[config.mk]
export PLATFORM = asap7
export DESIGN_NAME = pq_cmd_sequencer
export DESIGN_NICKNAME = d
export VERILOG_FILES = /design/src/rtl/pq_cmd_sequencer.sv
export SDC_FILE = /design/constraint.sdc
export NUM_CORES = 1
export LEC_CHECK = 0
export BUFFER_PORTS_ARGS = -buffer_cell BUFx2_ASAP7_75t_R
export CAP_MARGIN = 30
export CORE_UTILIZATION = 39
export CORNER = BC
export DETAILED_ROUTE_END_ITERATION = 7
export PLACE_DENSITY = 0.65
export REMOVE_ABC_BUFFERS = 1
export SETUP_SLACK_MARGIN = 10.0
export SYNTH_ARGS = -nofsm -noshare
export SYNTH_HDL_FRONTEND = slang
export SYNTH_SLANG_ARGS = --single-unit
[constraint.sdc]
# times in ps, capacitances in fF
create_clock -name i_CLK -period 295 [get_ports i_CLK]
set_clock_uncertainty 20 [all_clocks]
set_input_delay 59 -clock i_CLK [delete_from_list [all_inputs] [get_ports i_CLK]]
set_output_delay 59 -clock i_CLK [all_outputs]
set_load 5 [all_outputs]
[src/rtl/pq_cmd_sequencer.sv]
// Command front-end for the register-tree priority queue: legality check, one-cycle
// wrt/read pulses, post-operation idle gap, and one response per accepted command.
module pq_cmd_sequencer #(
   parameter int QUEUE_SIZE = 7,
   parameter int DATA_WIDTH = 16,
   parameter int ENQ_GAP    = $clog2(QUEUE_SIZE),
   parameter int DEQ_GAP    = 2
) (
   input  logic                            i_CLK,
   input  logic                            i_RST,
   input  logic                            i_cmd_valid,
   output logic                            o_cmd_ready,
   input  logic [1:0]                      i_cmd_op,
   input  logic [DATA_WIDTH-1:0]           i_cmd_data,
   output logic                            o_pq_wrt,
   output logic                            o_pq_read,
   output logic [DATA_WIDTH-1:0]           o_pq_data,
   input  logic                            i_pq_full,
   input  logic                            i_pq_empty,
   input  logic [DATA_WIDTH-1:0]           i_pq_data,
   output logic                            o_rsp_valid,
   input  logic                            i_rsp_ready,
   output logic [DATA_WIDTH-1:0]           o_rsp_data,
   output logic [1:0]                      o_rsp_status,
   output logic [$clog2(QUEUE_SIZE+1)-1:0] o_count
);
   localparam int CW   = $clog2(QUEUE_SIZE+1);
   localparam int GMAX = (ENQ_GAP > DEQ_GAP) ? ENQ_GAP : DEQ_GAP;
   localparam int GW   = $clog2(GMAX+1) < 1 ? 1 : $clog2(GMAX+1);

   localparam logic [1:0] OP_ENQ = 2'b00, OP_DEQ = 2'b01, OP_REP = 2'b10;
   localparam logic [1:0] ST_OK = 2'b00, ST_FULL = 2'b01, ST_EMPTY = 2'b10, ST_ILL = 2'b11;

   typedef enum logic [1:0] {IDLE, PULSE, GAP} state_t;

   state_t          state, state_nxt;
   logic [GW-1:0]   gap_cnt;
   logic            accept, legal;
   logic [1:0]      status;

   assign accept = i_cmd_valid && o_cmd_ready;
   assign legal  = (status == ST_OK);

   always_comb begin
      status = ST_OK;
      case (i_cmd_op)
         OP_ENQ:         if (i_pq_full)  status = ST_FULL;
         OP_DEQ, OP_REP: if (i_pq_empty) status = ST_EMPTY;
         default:        status = ST_ILL;
      endcase
   end

   always_ff @(posedge i_CLK or posedge i_RST) begin
      if (i_RST) state <= IDLE;
      else       state <= state_nxt;
   end

   // Gap counter holds its loaded value through PULSE, so a zero gap skips GAP entirely.
   always_comb begin
      state_nxt = state;
      case (state)
         IDLE:    if (accept && legal) state_nxt = PULSE;
         PULSE:   state_nxt = (gap_cnt == '0) ? IDLE : GAP;
         GAP:     if (gap_cnt <= GW'(1)) state_nxt = IDLE;
         default: state_nxt = IDLE;
      endcase
   end

   always_comb begin
      o_cmd_ready = !i_RST && (state == IDLE) && !o_rsp_valid;
   end

   always_ff @(posedge i_CLK or posedge i_RST) begin
      if (i_RST) begin
         gap_cnt      <= '0;
         o_pq_wrt     <= 1'b0;
         o_pq_read    <= 1'b0;
         o_pq_data    <= '0;
         o_rsp_valid  <= 1'b0;
         o_rsp_data   <= '0;
         o_rsp_status <= ST_OK;
         o_count      <= '0;
      end else begin
         o_pq_wrt  <= 1'b0;
         o_pq_read <= 1'b0;
         if (state == GAP && gap_cnt != '0) gap_cnt <= gap_cnt - GW'(1);

         if (accept) begin
            o_rsp_valid  <= 1'b1;
            o_rsp_status <= status;
            o_rsp_data   <= (legal && i_cmd_op != OP_ENQ) ? i_pq_data : '0;
            if (legal) begin
               o_pq_wrt  <= (i_cmd_op != OP_DEQ);
               o_pq_read <= (i_cmd_op != OP_ENQ);
               o_pq_data <= i_cmd_data;
               gap_cnt   <= (i_cmd_op == OP_ENQ) ? GW'(ENQ_GAP) : GW'(DEQ_GAP);
               if (i_cmd_op == OP_ENQ && o_count != CW'(QUEUE_SIZE)) o_count <= o_count + CW'(1);
               if (i_cmd_op == OP_DEQ && o_count != '0)              o_count <= o_count - CW'(1);
            end
         end else if (o_rsp_valid && i_rsp_ready) begin
            o_rsp_valid <= 1'b0;
         end
      end
   end
endmodule

**Yosys cells after proc, flatten, opt, wreduce, memory -nomap -nowiden**

Cells that the tools add are included.

- Bits in registers: 44
- Input port bits: 40
- Output and inout port bits: 41
- Word-level logic and storage cells: 65

- Add/sub/neg operators: 3
- $lt $le $gt $ge: 1
- Equality and inequality tests: 8
- Muxes and demuxes: 20
- Reductions and logical operators: 24

Operators by type and width:

| operator | number |
|---|---|
| $mux 16 | 1 |
| $mux 2 | 7 |
| $logic_and 1x1->1 | 9 |
| $logic_not 2->1 | 4 |
| $mux 1 | 8 |
| $reduce_bool 2->1 | 4 |
| $mux 3 | 2 |
| $pmux 2 s3 | 1 |
| $eq 2x1->1 const B | 2 |
| $eq 2x2->1 const B | 2 |
| $ne 2x2->1 const B | 2 |
| $pmux 2 s2 | 1 |
| $reduce_and 2->1 | 2 |
| $add 3x1->3 const B | 1 |
| $ne 3x3->1 const B | 1 |
| $reduce_and 3->1 | 1 |
| $reduce_bool 3->1 | 1 |
| $sub 3x1->3 const B | 1 |
| $le 2x1->1 const B | 1 |
| $logic_not 1->1 | 2 |
| $ne 2x1->1 const B | 1 |
| $reduce_or 2->1 | 1 |
| $sub 2x1->2 const B | 1 |

**Longest topological paths before layout**

Gate-level depths: netlist of run 1.

- Depth after elaboration: 7
- Gate-level depth with buffers: 6

**Worst setup path before layout of run 1**

Ideal clock, no wire load.

- Path kind: input -> register
- From: input port i_RST
- To: register gap_cnt[0]
- Setup time: 14.8 ps
- Arrival time: 201.0 ps
- Data required time: 260.2 ps
- Path slack: 59.2 ps
- Stages: 6
- Path buffers: 1
- Path through: INVx4 AND5x2 OAI21x1 BUFx6f OA211x2 NOR2x2

- Cells in the longest elaborated chain, start to end: 5

RTL lines:

| item | line | RTL |
|---|---|---|
| start, declared | 10 | `input logic i_RST,` |
| $logic_not 1->1 (no line) | -- |  |
| $logic_and 1x1->1 (2 in a row) | 70 | `o_cmd_ready = !i_RST && (state == IDLE) && !o_rsp_valid;` |
| $logic_and 1x1->1 | 41 | `assign accept = i_cmd_valid && o_cmd_ready;` |
| $mux 2 | 88 | `if (accept) begin` |
| end signal, assigned | 86 | `if (state == GAP && gap_cnt != '0) gap_cnt <= gap_cnt - GW'(1);` |
| end signal, assigned | 96 | `gap_cnt <= (i_cmd_op == OP_ENQ) ? GW'(ENQ_GAP) : GW'(DEQ_GAP);` |
| end, declared | 37 | `logic [GW-1:0] gap_cnt;` |

Every way passes these cells.
A chain may end at the register's enable or synchronous reset.

**Final worst setup path of run 1**

- From: register state[0]
- To: register o_pq_data[7]

- Cells in the longest elaborated chain, start to end: 5

RTL lines:

| item | line | RTL |
|---|---|---|
| start, declared | 36 | `state_t state, state_nxt;` |
| start signal, assigned | 55 | `else state <= state_nxt;` |
| $logic_not 2->1 | 70 |  |
| $logic_and 1x1->1 (2 in a row) | 70 |  |
| $logic_and 1x1->1 | 41 |  |
| $reduce_and 2->1 (no line) | -- |  |
| end signal, assigned | 95 | `o_pq_data <= i_cmd_data;` |
| end, declared | 17 | `output logic [DATA_WIDTH-1:0] o_pq_data,` |

Every way passes these cells.

==> results of run 1 <==
## cell usage after synthesis, drive strengths merged, types with 2 or more instances
library cell	n	area [sq um]
INV	51	2.29
DFFASRHQN	44	16.7
OA21	23	2.35
OR2	17	1.69
AO22	16	2.10
BUF	8	0.802
AND4	3	0.350
NAND2	3	0.262
OA211	3	0.350
OAI21	3	0.350
OR3	3	0.262
OR4	3	0.321
AND2	2	0.175
AND3	2	0.292
NOR2	2	0.233
## layout make-up
class	count	area (sq um)	share of cell area
sequential	44	16.7	0.420
multi-input combinational	90	10.3	0.259
timing repair buffer	82	6.01	0.151
inverter	51	2.29	0.0576
tie	44	1.92	0.0484
tap	64	1.87	0.0470
clock buffer	8	0.685	0.0172
## kinds of logic (layout without fill, tap and decap cells)
group	after synthesis	after routing	share of synthesized area
other cells	1	44	0.00145
flops	44	44	0.554
simple gates	37	37	0.134
xor+xnor	2	2	0.0107
compound gates	50	50	0.192
buf+inv	59	141	0.103
fa+ha+maj	1	1	0.00436
## where the power goes
| part | internal, uW | switching, uW |
|---|---|---|
| clock | 46.8 | 67.3 |
| combinational | 174 | 242 |
| sequential | 311 | 38.2 |
| total | 532 | 348 |
## through the flow
step	utilization	hold WS, ps
after floorplan	-	18.0
after global placement	0.517	19.5
after detailed placement	0.517	19.9
after CTS	0.526	1.21
after global routing	0.526	0.0443
final	0.526	2.51
## sequential cells by signal, summed over array words and instances (netlist names)
register	count
o_pq_wrt	1
o_rsp_data	16
o_count	3
o_pq_read	1
o_rsp_valid	1
gap_cnt	2
o_pq_data	16
o_rsp_status	2
state	2
## layer usage
metal / global-route usage / routed length [um] / vias to the layer above
M7: 0 / 0 / -
M5: 0.0185 / 20 / 0
M4: 0.0424 / 93 / 29
M3: 0.114 / 241 / 129
M1: - / - / 820
M2: 0.147 / 219 / 1131
M6: 0 / 0 / 0
## worst max-delay path by stage
stage          startpoint       endpoint  slack, ps  cells after the start
3_3_place_gp        i_RST  o_pq_data[10]         25                      6
3_5_place_dp        i_RST  o_pq_data[11]         21                      6
4_1_cts          state[0]    o_cmd_ready         59                      2
2_1_floorplan       i_RST   o_pq_data[0]         33                      5
6_report         state[0]   o_pq_data[7]         60                      4
5_1_grt          state[0]   o_pq_data[7]         48                      4
==> results.yml, run 1 <==
routing:
  viasPerCell: 5.51
  first_pass_iters: 4
  totalWireLength_um: 574
  postRouteAntennaNets: 0
  drt-initial-drc-count: 62
  wl_per_cell_um: 1.50
  vias: 2109
  drc: 0
synthesis:
  avgSynthCellArea_sq_um: 0.155
  synth.cell_area_sq_um: 30.1
  synthDistinctLibCells: 35
  ys_seq_area_frac: 0.554
  synth_cells: 194
  async_flop_share: 1.00
  synth_ff_type: "DFFASRHQNx1"
  ys.warnings.count: 1
  synth_seq_cells: 44
pwr:
  ir_worst_vdd_v: 0.00472
  p_leak_uw: 0.0186
  finalPower_uw: 880
  cellPowerDensity_nw_per_um2: 22100
floorplanning:
  start_util: 0.398
  rows: 32
  die_h_um: 10.8
  die_w_um: 10.8
  io-pin-count: 81
  core_sq_um: 75.6
  die-area_sq_um: 116
worst_setup_path:
  end_kind: "flop"
  crit_path_max_incr_delay_ps: 61
  path_buf_inv: 1
  cp.required_ps: 301
  cp-start-kind: "flop"
  worst_r2r_path_depth: 4
  cp_top_family: "flip-flops"
  r2r_start: "state[0]"
  slowest_stage: "DFFASRHQNx1"
  path_cells: "AND5x2 -> OAI21x1 -> INVx2 -> OA21x2"
  critPathKind: "flop to flop"
  rrSetupSlack_ps: 60
  r2r-end: "o_pq_data[7]"
  worstPathArrival_ps: 241
  cp_max_fo: 18
timing:
  setup_viol_count_final: 0
  slew_violations: 0
  fin_crit_ps: 235
  fin_ws_ps: 59.6
  rsz0062_at_grt: "false"
  worstMarginPinSlew_ps: 94.5
  post-route-period-util: 0.798
  setup_tns_ps: 0
  maxClockFrequency_mhz: 4250
  hold_viol: 0
  max_slew_margin: 0.705
layout:
  final_cell_mix: "BUFx2 (87), INVx1 (49), DFFASRHQNx1 (44), TIEHIx1 (44), OA21x2 (23)"
  layout_commonest_cell: "BUFx2"
  fill_cells: 429
  antenna_cells: 0
  drive_above_1_share: 0.461
  layout.nets: 358
  stdcell_area_sq_um: 39.7
  instances_no_fill: 383
  area_growth_pct: 32.0
placed_design:
  placed_cells: 375
  place_congestion: 0.524
  io_buffers: 80
  dp_hpwl_um: 453
  place_area_sq_um: 39.0
  place_ws_ps: 20.8
clocking:
  root_buffer: "BUFx2"
  numClockSinks: 44
  cts_resized: 0
  h-tree-depth: 2
  cts_buffer_depth: 2
  clk_latency_ps: 39
  cts_tree: "built"
  hold_buffers: 0
  cts_buffers: 5
  cts_setup_buffers: 0
  cts.clk_slew.worst_paths_ps: 27
global_routing:
  grt_start_max_net_pins: 26
  grt_pass1_wl_um: 961
  grt_pass1_vias: 2128
  grt_usage: 0.0649
  overflow: 0
worst_hold_path:
  hold_class: "primary input to asynchronous set/reset pin"
job:
  drv_cap: 0
run_status:
  status: "finished clean"
No activity file was read; power rests on OpenSTA's default activity.
==> run 2, diff against run 1 <==
==> constraint.sdc (replaced) <==
# times in ps, capacitances in fF
create_clock -name i_CLK -period 240 [get_ports i_CLK]
set_clock_uncertainty 20 [all_clocks]
set_input_delay 48 -clock i_CLK [delete_from_list [all_inputs] [get_ports i_CLK]]
set_output_delay 48 -clock i_CLK [all_outputs]
set_load 5 [all_outputs]
==> run 2 against run 1 <==
Against the previous run: utilization increased by 2.2 points; worst setup slack lost 42 ps; design area is 4.1% higher; critical endpoint is now o_cmd_ready; largest cell class unchanged.
==> results.yml, run 2 (synthesis gave the netlist of run 1 again) <==
timing:
  fin_crit_ps: 223
  post-route-period-util: 0.928
  maxClockFrequency_mhz: 4490
  setup_viol_count_final: 0
  rsz0062_at_grt: "false"
  max_slew_margin: 0.678
  worstMarginPinSlew_ps: 103
  hold_viol: 0
  slew_violations: 0
routing:
  drc: 0
  first_pass_iters: 2
  vias: 2196
  totalWireLength_um: 586
  postRouteAntennaNets: 0
  drt-initial-drc-count: 45
  wl_per_cell_um: 1.45
  viasPerCell: 5.44
placed_design:
  io_buffers: 80
  dp_hpwl_um: 445
  place_congestion: 0.521
  placed_cells: 378
worst_hold_path:
  hold_class: "primary input to flop"
floorplanning:
  die_h_um: 10.8
  core_sq_um: 75.6
  io-pin-count: 81
  die-area_sq_um: 116
  start_util: 0.398
  rows: 32
  die_w_um: 10.8
clocking:
  clk_latency_ps: 39
  cts_setup_buffers: 0
  h-tree-depth: 2
  cts_tree: "built"
  cts_buffer_depth: 2
  cts.clk_slew.worst_paths_ps: 27
  cts_buffers: 5
  root_buffer: "BUFx2"
  numClockSinks: 44
layout:
  antenna_cells: 0
  multi_input_area_sq_um: 10.3
  final_cell_mix: "BUFx2 (105), INVx1 (49), DFFASRHQNx1 (44), TIEHIx1 (44), OA21x2 (23)"
  layout_commonest_cell: "BUFx2"
  fill_cells: 435
  drive_above_1_share: 0.494
  regArea_sq_um: 16.7
  area_growth_pct: 37.5
  instances_no_fill: 404
  layout.nets: 379
  utilization: 0.547
  top_regs: "o_pq_data (16), o_rsp_data (16), o_count (3)"
worst_setup_path:
  path_buf_inv: 1
  path_cells: "AND4x2 -> BUFx2"
  cp-start-kind: "flop"
  cp.required_ps: 172
  end_kind: "output pin"
  cp_max_fo: 6
  crit_path_max_incr_delay_ps: 60
  worstPathArrival_ps: 155
  cp_top_family: "flip-flops"
  critPathKind: "flop to output pin"
  slowest_stage: "DFFASRHQNx1"
pwr:
  p_leak_uw: 0.0197
  cellPowerDensity_nw_per_um2: 26400
  ir_worst_vdd_v: 0.00568
global_routing:
  overflow: 0
  grt_start_max_net_pins: 45
  grt_pass1_vias: 2118
  grt_pass1_wl_um: 965
  grt_usage: 0.0648
job:
  drv_cap: 0
run_status:
  status: "finished clean"
-- run 2: cell count changes in the layout (fill, tap and decap cells not counted) --
cell	previous run	this run
BUFx2	87	105
BUFx3	2	4
BUFx6f	0	1
-- run 2: where the power goes --
part	total, uW	switching (uW)	internal, uW	leakage [uW]
clock network	141	83.6	57.5	0.000457
logic	521	300	221	0.0143
registers	430	47.6	383	0.00500
-- run 2: stage by stage --
stage	worst slack (ps)	power, uW	TNS (ps)	cell area [sq um]	hold WS, ps
after floorplan	-10.6	806	-184	31.2	18.0
after global placement	18.2	954	0	39.4	19.2
after detailed placement	17.8	957	0	39.4	20.1
after CTS	16.3	1100	0	41.3	1.08
after global routing	11.7	1130	0	41.4	5.51
final	17.3	1090	0	41.4	8.18
-- run 2: worst min-delay path, cell delays in order --
cell and delay, ps:
BUFx2 10, BUFx2 12, AO22x1 13
-- run 2: what timing repair did --
action | in CTS | in global routing
hold buffers | 17 | 1
resized for setup | 0 | 0
endpoints found under the hold margin | 17 | 1
-- run 2: metal layers --
metal | global-route usage | routed length (um)
M4 | 0.0396 | 90
M5 | 0.0174 | 22
M2 | 0.147 | 224
M6 | 0 | 0
M7 | 0 | 0
M3 | 0.117 | 249
-- run 2: area by class of cell --
type                       instances  share of cell area
sequential                        44               0.403
multi-input combinational         90               0.249
tie                               44              0.0465
inverter                          51              0.0553
timing repair buffer             103               0.185
tap                               64              0.0451
clock buffer                       8              0.0166
-- run 2: worst paths after layout --
| kind | slack [ps] | start | cells after the start | end |
|---|---|---|---|---|
| max in group asynchronous | 153 | i_RST | 3 | o_count[2] |
| worst max-delay path | 17 | state[0] | 2 | o_cmd_ready |
| worst max register to register | 27 | state[1] | 4 | o_pq_data[15] |
| worst min register to register | 20 | gap_cnt[1] | 1 | state[1] |
| min in group asynchronous | 16 | i_RST | 3 | o_rsp_valid |
| worst min-delay path | 8 | i_pq_data[3] | 3 | o_rsp_data[3] |
==> run 3, diff against run 2 <==
--- a/config.mk
+++ b/config.mk
@@ -10,6 +10,7 @@
 export CORE_UTILIZATION = 39
 export CORNER = BC
 export DETAILED_ROUTE_END_ITERATION = 7
+export MAX_ROUTING_LAYER = M5
 export PLACE_DENSITY = 0.65
 export REMOVE_ABC_BUFFERS = 1
 export SETUP_SLACK_MARGIN = 10.0
==> run 3 against run 2 <==
Against the previous run: sequential share of layout area rose by 0.39 points; sequential power hardly changed; via count shrank 1.2%; hold slack got worse by 4.2 ps; worst setup slack improved by 1.7 ps; non-clock buffer count decreased by 1; sequential cell count did not move; critical path type unchanged; critical endpoint unchanged; largest cell class unchanged.
==> results.yml, run 3 (synthesis gave the netlist of run 1 again) <==
clocking:
  cts_setup_buffers: 0
  clk_latency_ps: 38
  cts_buffer_depth: 2
  cts_resized: 0
  hold_buffers: 17
  cts_buffers: 5
  h-tree-depth: 2
  cts_tree: "built"
  cts.clk_slew.worst_paths_ps: 25
  numClockSinks: 44
  root_buffer: "BUFx2"
floorplanning:
  die-area_sq_um: 116
  core_sq_um: 75.6
  rows: 32
  die_h_um: 10.8
  die_w_um: 10.8
  start_util: 0.398
  io-pin-count: 81
routing:
  postRouteAntennaNets: 0
  totalWireLength_um: 580
  viasPerCell: 5.42
  wl_per_cell_um: 1.45
  first_pass_iters: 2
  drt-initial-drc-count: 44
  drc: 0
  vias: 2169
worst_setup_path:
  cp.required_ps: 172
  worst_r2r_path_depth: 4
  cp_max_fo: 6
  worstPathArrival_ps: 153
  cp-start-kind: "flop"
  r2r_start: "state[1]"
  rrSetupSlack_ps: 28
  r2r-end: "o_pq_data[15]"
  end_kind: "output pin"
  critPathKind: "flop to output pin"
worst_hold_path:
  whs_endpoint: "o_rsp_valid"
  hold_class: "primary input to flop"
  holdCritStartpoint: "i_rsp_ready"
  hold_depth: 3
layout:
  antenna_cells: 0
  area_growth_pct: 36.1
  top_regs: "o_pq_data (16), o_rsp_data (16), o_count (3)"
  final_cell_mix: "BUFx2 (102), INVx1 (49), DFFASRHQNx1 (44), TIEHIx1 (44), OA21x2 (23)"
  layout_commonest_cell: "BUFx2"
  layout.nets: 378
  drive_above_1_share: 0.488
pwr:
  p_leak_uw: 0.0194
  cellPowerDensity_nw_per_um2: 25800
  ir_worst_vdd_v: 0.00530
timing:
  max_slew_margin: 0.694
  post-route-period-util: 0.921
  hold_slack_ps: 4.03
  maxClockFrequency_mhz: 4520
  hold_viol: 0
  worstMarginPinSlew_ps: 97.9
  rsz0062_at_grt: "false"
  slew_violations: 0
  setup_viol_count_final: 0
  fin_crit_ps: 221
  setup_tns_ps: 0
placed_design:
  place_congestion: 0.561
  dp_hpwl_um: 440
  io_buffers: 80
global_routing:
  overflow: 0
  grt_start_max_net_pins: 45
  grt_pass1_wl_um: 929
  grt_use_m3: 0.113
  grt_pass1_vias: 2051
  busiest_layer: "M2"
  grt_usage: 0.0817
  grtUsagem4: 0.0339
  use_m2: 0.144
run_status:
  status: "finished clean"
job:
  drv_cap: 0
-- run 3: how the worst max path moves through the flow --
stage          slack [ps]  cells past startpoint       endpoint     start
2_1_floorplan         -11                      5   o_pq_data[0]     i_RST
4_1_cts                17                      2    o_cmd_ready  state[0]
6_report               19                      2    o_cmd_ready  state[0]
3_5_place_dp           17                      6  o_pq_data[14]     i_RST
3_3_place_gp           18                      6  o_pq_data[11]     i_RST
5_1_grt                12                      2    o_cmd_ready  state[0]
-- run 3: cell type report --
cell class | count | area [sq um]
clock buffer | 5 | 0.365
tie | 44 | 1.92
inverter | 51 | 2.29
timing repair buffer | 102 | 7.57
multi-input combinational | 90 | 10.3
fill | 418 | 34.6
tap | 64 | 1.87
sequential | 44 | 16.7
-- run 3: routing by layer --
metal | wire (um) | vias up
M3 | 245 | 115
M7 | 0 | -
M6 | 0 | 0
M1 | - | 857
M2 | 235 | 1171
M4 | 74 | 26
M5 | 25 | 0
-- run 3: worst max-delay path, stage by stage, from the launching register on --
cell         delay (ps)
DFFASRHQNx1          59
AND4x2               34
BUFx2                21
-- run 3: where the power goes --
group	total (uW)	switching [uW]	leakage [uW]	internal [uW]
Clock	107	78.5	0.000217	28.5
Sequential	429	46.7	0.00500	383
Combinational	520	299	0.0142	220
Total	1060	425	0.0194	631
-- run 3: metrics by stage --
step	area, sq um	setup slack, ps	total power (uW)	utilization	std cells
2_1_floorplan	31.2	-10.6	806	-	229
3_3_place_gp	39.4	18.4	954	0.521	378
3_5_place_dp	39.4	16.6	955	0.521	378
4_1_cts	41.0	17.0	1070	0.542	400
5_1_grt	41.0	11.9	1090	0.542	400
6_report	41.0	19.0	1060	0.542	400
